<file path="config.mk">
export PLATFORM = asap7
export DESIGN_NAME = jux_axi_burst_master
export DESIGN_NICKNAME = d
export VERILOG_FILES = /design/src/rtl/jux_axi_burst_master.sv
export SDC_FILE = /design/constraint.sdc
export NUM_CORES = 1
export LEC_CHECK = 0
export BUFFER_PORTS_ARGS = -buffer_cell BUFx3_ASAP7_75t_R
export CAP_MARGIN = 20
export CORE_ASPECT_RATIO = 0.8
export CORE_UTILIZATION = 40
export CORNER = BC
export DETAILED_ROUTE_END_ITERATION = 6
export PLACE_DENSITY = 0.86
export SYNTH_ARGS = -nofsm -noshare
export SYNTH_HDL_FRONTEND = slang
export SYNTH_SLANG_ARGS = --single-unit
</file>
<file path="constraint.sdc">
# times in ps, capacitances in fF
create_clock -name clk -period 185 [get_ports clk]
set_input_delay 37 -clock clk [delete_from_list [all_inputs] [get_ports clk]]
set_output_delay 37 -clock clk [all_outputs]
set_load 1 [all_outputs]
</file>
<file path="src/rtl/jux_axi_burst_master.sv">
`default_nettype none
// ============================================================================
// Module   : jux_axi_burst_master
// Purpose  : Single-outstanding AXI3/AXI4 burst master. A command (write or
//            read burst) is taken on cmd_valid/cmd_ready. The address phase is
//            issued on AW or AR. The data phase is a combinational pass-through
//            between the local wd_*/rd_* streams and the AXI W/R channels.
//            On completion a one-cycle done pulse reports the response and a
//            protocol-error flag.
// Ports    : clk, rstn (async, active-low)
//            cmd_*   : command handshake (write, addr, len, burst, id)
//            wd_*    : local write-data stream in  (valid/ready/data/strb)
//            rd_*    : local read-data stream out  (valid/ready/data/last)
//            done, done_resp, done_err : completion status
//            aw*/w*/b*/ar*/r* : AXI master channels
// Revision : 1.0 - initial release
// ============================================================================
module jux_axi_burst_master #(
   parameter int DATA_WIDTH = 2,
   parameter int ADDR_WIDTH = 32,
   parameter int ID_WIDTH   = 4,
   parameter int AXI4       = 1,
   localparam int LW        = (AXI4 != 0) ? 8 : 4,
   localparam int DB        = 8 << DATA_WIDTH
) (
   input  logic                  clk,
   input  logic                  rstn,
   // command
   input  logic                  cmd_valid,
   output logic                  cmd_ready,
   input  logic                  cmd_write,
   input  logic [ADDR_WIDTH-1:0] cmd_addr,
   input  logic [LW-1:0]         cmd_len,
   input  logic [1:0]            cmd_burst,
   input  logic [ID_WIDTH-1:0]   cmd_id,
   // local write data
   input  logic                  wd_valid,
   output logic                  wd_ready,
   input  logic [DB-1:0]         wd_data,
   input  logic [DB/8-1:0]       wd_strb,
   // local read data
   output logic                  rd_valid,
   input  logic                  rd_ready,
   output logic [DB-1:0]         rd_data,
   output logic                  rd_last,
   // completion
   output logic                  done,
   output logic [1:0]            done_resp,
   output logic                  done_err,
   // AXI AW
   output logic [ADDR_WIDTH-1:0] awaddr,
   output logic [2:0]            awsize,
   output logic [1:0]            awburst,
   output logic [ID_WIDTH-1:0]   awid,
   output logic [LW-1:0]         awlen,
   output logic                  awvalid,
   input  logic                  awready,
   // AXI W
   output logic [DB-1:0]         wdata,
   output logic [DB/8-1:0]       wstrb,
   output logic                  wlast,
   output logic                  wvalid,
   input  logic                  wready,
   // AXI B
   input  logic [ID_WIDTH-1:0]   bid,
   input  logic [1:0]            bresp,
   input  logic                  bvalid,
   output logic                  bready,
   // AXI AR
   output logic [ADDR_WIDTH-1:0] araddr,
   output logic [2:0]            arsize,
   output logic [1:0]            arburst,
   output logic [ID_WIDTH-1:0]   arid,
   output logic [LW-1:0]         arlen,
   output logic                  arvalid,
   input  logic                  arready,
   // AXI R
   input  logic [DB-1:0]         rdata,
   input  logic [ID_WIDTH-1:0]   rid,
   input  logic [1:0]            rresp,
   input  logic                  rlast,
   input  logic                  rvalid,
   output logic                  rready
);

   typedef enum logic [2:0] {
      S_IDLE = 3'd0,
      S_AW   = 3'd1,
      S_W    = 3'd2,
      S_B    = 3'd3,
      S_AR   = 3'd4,
      S_R    = 3'd5
   } state_t;

   state_t                r_state;
   logic [LW-1:0]         r_beat;
   logic [LW-1:0]         r_len;
   logic [ADDR_WIDTH-1:0] r_addr;
   logic [1:0]            r_burst;
   logic [ID_WIDTH-1:0]   r_id;
   logic                  r_done;
   logic [1:0]            r_done_resp;
   logic                  r_done_err;
   logic [1:0]            r_rresp_acc;   // first non-OKAY rresp seen so far
   logic                  r_rerr_acc;    // sticky read protocol error

   logic                  w_last_beat;
   logic                  w_w_hs;
   logic                  w_r_hs;
   logic                  w_rbeat_err;
   logic [1:0]            w_rresp_next;

   // ---------------------------------------------------------------------
   // Outputs decoded from the registered state; the data channels are
   // straight pass-throughs gated by the current state.
   // ---------------------------------------------------------------------
   assign cmd_ready = (r_state == S_IDLE);

   assign awaddr  = r_addr;
   assign awsize  = 3'(DATA_WIDTH);
   assign awburst = r_burst;
   assign awid    = r_id;
   assign awlen   = r_len;
   assign awvalid = (r_state == S_AW);

   assign araddr  = r_addr;
   assign arsize  = 3'(DATA_WIDTH);
   assign arburst = r_burst;
   assign arid    = r_id;
   assign arlen   = r_len;
   assign arvalid = (r_state == S_AR);

   assign w_last_beat = (r_beat == r_len);

   assign wvalid   = (r_state == S_W) & wd_valid;
   assign wd_ready = (r_state == S_W) & wready;
   assign wdata    = wd_data;
   assign wstrb    = wd_strb;
   assign wlast    = (r_state == S_W) & w_last_beat;

   assign bready   = (r_state == S_B);

   // rready follows the local consumer, so an unconsumed beat stays on the
   // R channel instead of being lost.
   assign rready   = (r_state == S_R) & rd_ready;
   assign rd_valid = (r_state == S_R) & rvalid;
   assign rd_data  = rdata;
   assign rd_last  = rlast;

   assign done      = r_done;
   assign done_resp = r_done_resp;
   assign done_err  = r_done_err;

   assign w_w_hs = wvalid & wready;
   assign w_r_hs = rvalid & rready;

   // Wrong ID, or rlast disagreeing with the beat count, marks the burst bad.
   assign w_rbeat_err  = (rid != r_id) | (rlast != w_last_beat);
   assign w_rresp_next = (r_rresp_acc != 2'b00) ? r_rresp_acc : rresp;

   always_ff @(posedge clk or negedge rstn) begin
      if (!rstn) begin
         r_state     <= S_IDLE;
         r_beat      <= '0;
         r_len       <= '0;
         r_addr      <= '0;
         r_burst     <= 2'b00;
         r_id        <= '0;
         r_done      <= 1'b0;
         r_done_resp <= 2'b00;
         r_done_err  <= 1'b0;
         r_rresp_acc <= 2'b00;
         r_rerr_acc  <= 1'b0;
      end else begin
         r_done <= 1'b0;
         case (r_state)
            S_IDLE: begin
               if (cmd_valid) begin
                  r_addr      <= cmd_addr;
                  r_len       <= cmd_len;
                  r_burst     <= cmd_burst;
                  r_id        <= cmd_id;
                  r_rresp_acc <= 2'b00;
                  r_rerr_acc  <= 1'b0;
                  r_state     <= cmd_write ? S_AW : S_AR;
               end
            end
            S_AW: begin
               if (awready) begin
                  r_beat  <= '0;
                  r_state <= S_W;
               end
            end
            S_W: begin
               if (w_w_hs) begin
                  if (w_last_beat) begin
                     r_state <= S_B;
                  end else begin
                     r_beat <= r_beat + LW'(1);
                  end
               end
            end
            S_B: begin
               if (bvalid) begin
                  r_done      <= 1'b1;
                  r_done_resp <= bresp;
                  r_done_err  <= (bid != r_id);
                  r_state     <= S_IDLE;
               end
            end
            S_AR: begin
               if (arready) begin
                  r_beat  <= '0;
                  r_state <= S_R;
               end
            end
            S_R: begin
               if (w_r_hs) begin
                  r_rresp_acc <= w_rresp_next;
                  r_rerr_acc  <= r_rerr_acc | w_rbeat_err;
                  if (w_last_beat) begin
                     r_done      <= 1'b1;
                     r_done_resp <= w_rresp_next;
                     r_done_err  <= r_rerr_acc | w_rbeat_err;
                     r_state     <= S_IDLE;
                  end else begin
                     r_beat <= r_beat + LW'(1);
                  end
               end
            end
            default: r_state <= S_IDLE;
         endcase
      end
   end

endmodule
`default_nettype wire

</file>
==> flow_summary.yaml, run 1 <==
timing:
  setup_tns_ps: -1575
  hold_viol: 0
  finalCritPeriodShare: 1.18
  fin_crit_ps: 218
  final_max_slew_viol_count: 0
  worst_pin_slew_ps: 69.1
  setup_violations: 73
  setup_ws_ps: -33.4
  fmax_mhz: 4580
  slew_headroom: 0.784
  rsz0062_at_grt: "yes"
  finalClockSkew_ps: 2.61
worst_hold_path:
  hold_class: "primary input to flip-flop"
  worstHoldPathCells: 2
  hp-start: "cmd_addr[15]"
  holdPathEnd: "araddr[15]"
route:
  drt_pass1_iterations: 4
  ant_nets: 0
  detail_route.wl_per_cell_um: 1.91
  drt_iter0_markers: 82
  num_vias: 4866
  drt_wl_total_um: 1520
  avgViaCountPerCell: 6.11
  drc_errors: 0
synthesis:
  ys_seq_area_frac: 0.414
  synthTopCellsByArea: "DFFASRHQNx1 41%, BUFx2 16%, AO21x1 8.5%"
  yosysTopAreaCell: "DFFASRHQNx1"
  ys_ff_latch: 64
  avgSynthCellArea_um2: 0.124
  mappedNetlistArea_um2: 58.6
  yosys_warnings: 1
  synth_top_area_frac: 0.414
  synth_cell_types: 41
  synth_cells: 472
placed_design:
  dp_hpwl_um: 1090
  gp_congestion: 0.555
  dp_cells: 709
  io_buffers: 175
layout:
  finalNetCount: 851
  final_common_cell: "BUFx3"
  area_growth_pct: 51.5
  utilization: 0.625
  diodes: 0
  finalNonFillerCells: 796
  fill_cells: 609
  drive_gt1_frac: 0.585
  mostFrequentLayoutCells: "214 x BUFx3, 66 x TIEHIx1, 64 x DFFASRHQNx1"
die:
  die_w_um: 15.5
  die_h_um: 12.8
  io_pins: 318
  start_util: 0.412
  row_count: 39
  core_um2: 142
  die_area_um2: 199
status:
  status: "finished, violations left"
  violations: "negative setup slack"
clock_network:
  cts_buffers: 9
  cts.sinks: 64
  ctsHtreeMaxLevel: 3
  clock_latency_ps: 46
  clockBufferDepth: 2
  cts_tree: "built"
  cts-root-buf: "BUFx4"
  path_clk_slew_ps: 16
grt:
  grt.overflow.total: 0
  grt.total_usage: 0.0888
  grt_max_degree: 30
  grt_pass1_wl_um: 2270
  grt_pass1_vias: 4697
worst_setup_path:
  cpLargestDelayFamily: "compound AO/OA/AOI/OAI gates"
  reg2reg_depth: 8
  rr_endpoint: "r_beat[6]"
  cp_max_fo: 6
  critPathMaxStageDelay_ps: 47
  worst-endpoint-required_ps: 226
  worst_setup_path_start_kind: "flip-flop"
  path_buf_inv: 2
  reg2reg_slack_ps: -33
  r2r-start: "r_beat[7]"
  crit_chain: "XNOR2x2 -> AND4x2 -> BUFx3 -> AO21x2 -> AO31x2 -> BUFx6f -> OAI21x1 -> OA211x2"
  worstSetupPathType: "flip-flop to flip-flop"
  slowest_stage: "DFFASRHQNx1"
  cp-end-kind: "flip-flop"
  arrival_ps: 260
power_and_ir_drop:
  peakVddDrop_uv: 13700
  power.leakage_nw: 54.6
  power_density_mw_per_mm2: 49800
job:
  max_cap_violations: 0
==> how the worst max path moves through the flow <==
| stage | from | slack [ps] | to | depth (start not counted) |
|---|---|---|---|---|
| after floorplan | r_beat[4] | -17 | r_beat[2] | 7 |
| after global placement | r_state[2] | -26 | r_beat[2] | 7 |
| after detailed placement | r_state[2] | -30 | r_beat[2] | 7 |
| after CTS | arlen[4] | -35 | wlast | 4 |
| after global routing | r_beat[7] | -38 | wlast | 4 |
| final | r_beat[7] | -33 | r_beat[6] | 8 |
==> layout make-up <==
type / instances / area, µm² / share of cell area
inverters: 62 / 2.87 / 0.0323
repair buffers: 299 / 29.6 / 0.334
tie cells: 70 / 3.06 / 0.0345
multi-input cells: 207 / 24.7 / 0.279
clock buffers: 15 / 1.88 / 0.0212
well taps: 78 / 2.27 / 0.0256
flip-flops and latches: 64 / 24.3 / 0.273
clock inverters: 1 / 0.0729 / 0.000821
==> report_power, final <==
group	leakage, nW	internal (mW)	switching, mW
combinational	45.8	1.75	1.14
clock	1.58	0.253	0.184
sequential	7.23	0.838	0.253
total	54.6	2.84	1.58
==> state kept, by name (all words and copies together), names as in the netlist <==
register     flops
arburst          2
araddr          32
done_err         1
arlen            8
r_rerr_acc       1
r_beat           8
done_resp        2
done             1
r_rresp_acc      2
arid             4
r_state          3
==> timing repair <==
action	CTS	global route
hold endpoints to repair	35	29
endpoints found under the setup margin	68	73
hold buffers	12	29
setup buffers	19	3
pin swaps	16	23
resized for setup	97	19
gates cloned	8	0
==> layer usage <==
metal,track usage,up-vias,wire (µm),part of all wire
M1,-,1778,-,-
M2,0.170,2464,477,0.31
M3,0.182,387,753,0.49
M4,0.0436,201,178,0.12
M5,0.0364,36,104,0.068
M6,0.00745,0,10,0.0066
M7,0,-,0,0
==> synth_stat cells <==
master       number
INVx2             1
BUFx6f            5
OR3x2             1
AND4x2            2
AO211x2           1
NAND2x1          10
AND2x2            8
BUFx4f            1
OR4x1             1
OR2x2             1
OR2x4             1
INVx1            60
AO31x2            1
DFFASRHQNx1      64
OA21x2            5
AND3x2            1
TIELOx1           1
AO221x1           1
AOI221x1          1
AO222x2           1
NOR2x1           51
OA211x2           4
AO22x2            1
AND3x1            8
INVx5             1
AO32x1            1
OAI21x1          10
OAI22x1           1
BUFx3             3
OR5x1             2
XNOR2x1           2
BUFx2           129
AO21x1           57
TIEHIx1           1
AOI21x1           4
OR3x4             1
AND5x1            1
XOR2x2            4
OR4x2             4
XNOR2x2          11
OR3x1             9
==> stage by stage <==
stage	power (mW)	setup slack, ps	area, µm²	hold slack [ps]
CTS	4.31	-35.4	85.4	0.0236
finish	4.42	-33.4	88.8	2.99
global placement	3.30	-26.2	74.3	38.6
detailed placement	3.34	-30.4	74.3	38.8
floorplan	2.54	-16.9	61.9	20.1
global route	4.56	-37.9	88.8	0.0571
==> kinds of logic after synthesis <==
| logic type | after synthesis | synth area share |
|---|---|---|
| buffers and inverters | 200 | 0.227 |
| and+or+nand+nor | 101 | 0.157 |
| AOI/OAI and AO/OA | 88 | 0.153 |
| DFF | 64 | 0.414 |
| xor gates and xnor gates | 17 | 0.0470 |
| other | 2 | 0.00149 |
(Power assumes the default switching activity.)
==> run 2, diff against run 1 <==
--- a/config.mk
+++ b/config.mk
@@ -8,10 +8,10 @@
 export BUFFER_PORTS_ARGS = -buffer_cell BUFx3_ASAP7_75t_R
 export CAP_MARGIN = 20
 export CORE_ASPECT_RATIO = 0.8
-export CORE_UTILIZATION = 40
+export CORE_UTILIZATION = 44
 export CORNER = BC
 export DETAILED_ROUTE_END_ITERATION = 6
-export PLACE_DENSITY = 0.86
+export PLACE_DENSITY = 0.9
 export SYNTH_ARGS = -nofsm -noshare
 export SYNTH_HDL_FRONTEND = slang
 export SYNTH_SLANG_ARGS = --single-unit
==> constraint.sdc (replaced) <==
# times in ps, capacitances in fF
create_clock -name clk -period 250 [get_ports clk]
set_input_delay 50 -clock clk [delete_from_list [all_inputs] [get_ports clk]]
set_output_delay 50 -clock clk [all_outputs]
set_load 1 [all_outputs]
==> flow_summary.yaml, run 2 (same netlist as run 1, synthesis figures left out) <==
route:
  drt_iter0_markers: 116
  drc_errors: 0
  wl_m4_um: 149
  detail_route.wl_per_cell_um: 1.90
  drt_pass1_iterations: 4
  m3_length_um: 573
  ant_nets: 0
  drt_wl_total_um: 1290
  avgViaCountPerCell: 6.36
  wl_m2_um: 437
  num_vias: 4319
timing:
  rsz0062_at_grt: "no"
  finalClockSkew_ps: 2.97
  timing.hold.ws_ps: 14.2
  fin_crit_ps: 243
  setup_tns_ps: 0
  finalCritPeriodShare: 0.973
  setup_violations: 0
  fmax_mhz: 4110
  slew_headroom: 0.497
  final_max_slew_viol_count: 0
  hold_viol: 0
  worst_pin_slew_ps: 161
clock_network:
  clockBufferDepth: 2
  cts_tree: "built"
  cts-root-buf: "BUFx4"
  ctsHoldBuffers: 0
  path_clk_slew_ps: 16
  cts.sinks: 64
  clock_latency_ps: 46
  ctsHtreeMaxLevel: 3
  cts_buffers: 9
placed_design:
  gp_congestion: 0.588
  dp_cells: 661
  dp_hpwl_um: 1030
  io_buffers: 175
layout:
  diodes: 0
  area_growth_pct: 22.6
  multi_input_area_um2: 21.0
  fill_cells: 627
  final_common_cell: "BUFx3"
  mostFrequentLayoutCells: "182 x BUFx3, 66 x TIEHIx1, 64 x DFFASRHQNx1"
  finalNetCount: 738
  seq_area_um2: 24.3
  largest_reg_flops: 32
  drive_gt1_frac: 0.417
  finalNonFillerCells: 679
power_and_ir_drop:
  power.leakage_nw: 37.1
  peakVddDrop_uv: 7970
  power_density_mw_per_mm2: 36300
  finalPower_mw: 2.61
worst_setup_path:
  worstSetupPathType: "flip-flop to output port"
  worst-endpoint-required_ps: 200
  worst_setup_path_start_kind: "flip-flop"
  arrival_ps: 193
  cp-end-kind: "output port"
  cp_max_fo: 5
grt:
  grt_max_degree: 65
  grt.overflow.total: 0
  grt_pass1_wl_um: 2020
  grt_pass1_vias: 4259
  grt.total_usage: 0.0842
die:
  core_um2: 128
  start_util: 0.457
  row_count: 37
  die_w_um: 14.9
  die_h_um: 12.3
  io_pins: 318
  die_area_um2: 184
worst_hold_path:
  hold_class: "primary input to flip-flop"
job:
  max_cap_violations: 0
status:
  status: "complete, no violations"
run 2: cell count changes in the layout (fill, tap and decap cells not counted), sizes merged:
| cell | before | now |
|---|---|---|
| AO31 | 2 | 1 |
| BUF | 314 | 202 |
run 2: layout make-up:
cell class                      instances  area share
Timing Repair Buffer                  187       0.232
Sequential cell                        64       0.338
Clock inverter                          1     0.00101
Tie cell                               70      0.0426
Multi-Input combinational cell        206       0.292
Clock buffer                           15      0.0268
Tap cell                               74      0.0300
Inverter                               62      0.0387
run 2: critical path: stages (launching register included):
cell	delay, ps
DFFASRHQNx1	56
XNOR2x2	26
AND4x2	32
AND3x1	20
BUFx3	13
run 2: metrics by stage:
step	area (µm²)	setup slack (ps)	util
floorplan	61.6	45.2	-
global placement	69.6	22.4	0.542
detailed placement	69.6	18.9	0.542
CTS	71.6	0.315	0.558
global route	71.9	1.20	0.560
finish	71.9	6.74	0.560
run 2: final timing paths:
check / start / to / slack [ps] / cells after the start
hold reg to reg: done_err / done_err / 40 / 1
setup reg to reg: r_state[0] / r_beat[4] / 21 / 6
min in group asynchronous: rstn / arlen[3] / 23 / 1
setup / recovery: r_beat[1] / wlast / 7 / 4
max in group asynchronous: rstn / araddr[2] / 187 / 1
hold / removal: cmd_addr[15] / araddr[15] / 14 / 2
run 2: timing repair:
item | CTS | global route
resized for setup | 0 | 0
setup endpoints to repair | 0 | 3
setup buffers | 0 | 2
run 2: routing by layer:
| layer | vias up | GRT usage | part of all wire |
|---|---|---|---|
| M6 | 0 | 0.0120 | 0.014 |
| M7 | - | 0 | 0 |
| M3 | 350 | 0.162 | 0.44 |
| M4 | 211 | 0.0352 | 0.12 |
| M5 | 36 | 0.0369 | 0.085 |
| M1 | 1550 | - | - |
| M2 | 2172 | 0.175 | 0.34 |
run 2: power by group:
group          internal, mW  switching [mW]  total, mW
Combinational         0.848           0.651       1.50
Clock                 0.191           0.136      0.327
Sequential            0.620           0.166      0.786
==> run 3, diff against run 2 <==
--- a/config.mk
+++ b/config.mk
@@ -11,7 +11,7 @@
 export CORE_UTILIZATION = 44
 export CORNER = BC
 export DETAILED_ROUTE_END_ITERATION = 6
-export PLACE_DENSITY = 0.9
+export PLACE_DENSITY = 0.83
 export SYNTH_ARGS = -nofsm -noshare
 export SYNTH_HDL_FRONTEND = slang
 export SYNTH_SLANG_ARGS = --single-unit
==> flow_summary.yaml, run 3 (same netlist as run 1, synthesis figures left out) <==
placed_design:
  dp_cells: 661
  dp_hpwl_um: 999
  gp_congestion: 0.580
  io_buffers: 175
timing:
  fin_crit_ps: 243
  rsz0062_at_grt: "no"
  fmax_mhz: 4120
  hold_viol: 0
  finalClockSkew_ps: 2.53
  slew_headroom: 0.452
  setup_violations: 0
  timing.hold.ws_ps: 13.9
  final_max_slew_viol_count: 0
  finalCritPeriodShare: 0.971
  worst_pin_slew_ps: 175
  setup_tns_ps: 0
die:
  io_pins: 318
  die_w_um: 14.9
  start_util: 0.457
  die_area_um2: 184
  die_h_um: 12.3
  core_um2: 128
  row_count: 37
worst_setup_path:
  cp_max_fo: 6
  reg2reg_depth: 6
  arrival_ps: 193
  worst-endpoint-required_ps: 200
  worst_setup_path_start_kind: "flip-flop"
  cp-end-kind: "output port"
  worstSetupPathType: "flip-flop to output port"
route:
  drt_iter0_markers: 120
  ant_nets: 0
  drt_pass1_iterations: 2
  num_vias: 4220
  detail_route.wl_per_cell_um: 1.84
  avgViaCountPerCell: 6.22
  drt_wl_total_um: 1250
  drc_errors: 0
clock_network:
  clock_latency_ps: 46
  clockBufferDepth: 2
  cts.sinks: 64
  cts_buffers: 9
  ctsHtreeMaxLevel: 3
  cts-root-buf: "BUFx4"
  cts_tree: "built"
  path_clk_slew_ps: 16
layout:
  drive_gt1_frac: 0.417
  mostFrequentLayoutCells: "185 x BUFx3, 66 x TIEHIx1, 64 x DFFASRHQNx1"
  diodes: 0
  area_growth_pct: 21.9
  final_common_cell: "BUFx3"
  largest_reg_flops: 32
  finalNetCount: 738
  finalNonFillerCells: 679
grt:
  grt.overflow.total: 0
  grt_max_degree: 65
  grt.total_usage: 0.0831
  grt_pass1_wl_um: 1980
  grt_pass1_vias: 4089
job:
  max_cap_violations: 0
worst_hold_path:
  hold_class: "primary input to flip-flop"
  worstHoldPathCells: 2
power_and_ir_drop:
  finalPower_mw: 2.55
  power_density_mw_per_mm2: 35700
  peakVddDrop_uv: 8520
  power.leakage_nw: 36.8
status:
  status: "complete, no violations"
==> run 3: cell types whose count changed in the layout (fill, tap and decap cells not counted), sizes merged <==
cell,previous run,this run
BUF,202,199
INV,63,66
==> run 3: area by class of cell <==
type | instances | area, µm²
clock buffers | 12 | 1.40
clock inverters | 4 | 0.321
fillers | 637 | 57.0
inverters | 62 | 2.78
multi-input cells | 206 | 21.0
flip-flops and latches | 64 | 24.3
well taps | 74 | 2.16
tie cells | 70 | 3.06
repair buffers | 187 | 16.5
==> run 3: stage by stage <==
| step | setup WS, ps | utilization | cell area, µm² |
|---|---|---|---|
| after global routing | 1.27 | 0.556 | 71.4 |
| after global placement | 31.9 | 0.542 | 69.5 |
| after CTS | 3.69 | 0.555 | 71.3 |
| after floorplan | 45.2 | - | 61.6 |
| final | 7.30 | 0.556 | 71.4 |
| after detailed placement | 29.3 | 0.542 | 69.5 |
==> run 3: worst max-delay path, cell delays in order (launching register included) <==
cell         delay, ps
DFFASRHQNx1         55
BUFx3               23
AND3x1              30
AND3x1              23
BUFx3               13
==> run 3: layer usage <==
metal | wire, µm | global-route usage | share of wire
M2 | 439 | 0.173 | 0.35
M5 | 114 | 0.0428 | 0.091
M6 | 13 | 0.0100 | 0.010
M4 | 160 | 0.0464 | 0.13
M3 | 520 | 0.146 | 0.42
M7 | 0 | 0 | 0
==> run 3: worst paths after layout <==
check	startpoint	to	slack [ps]
worst min-delay path	cmd_len[1]	arlen[1]	14
min in group asynchronous	rstn	arlen[3]	21
worst max register to register	r_state[0]	r_beat[7]	23
worst max-delay path	r_state[0]	wlast	7
max in group asynchronous	rstn	araddr[15]	180
worst min register to register	done_err	done_err	40
==> run 3: what timing repair did <==
action | CTS | global route
setup endpoints to repair | 0 | 1
resized for setup | 0 | 0
hold buffers | 0 | 0
setup buffers | 0 | 2
==> run 3: report_power, final <==
part / switching, mW / total, mW / internal, mW
Sequential: 0.159 / 0.779 / 0.620
Clock: 0.145 / 0.289 / 0.144
Combinational: 0.644 / 1.48 / 0.836
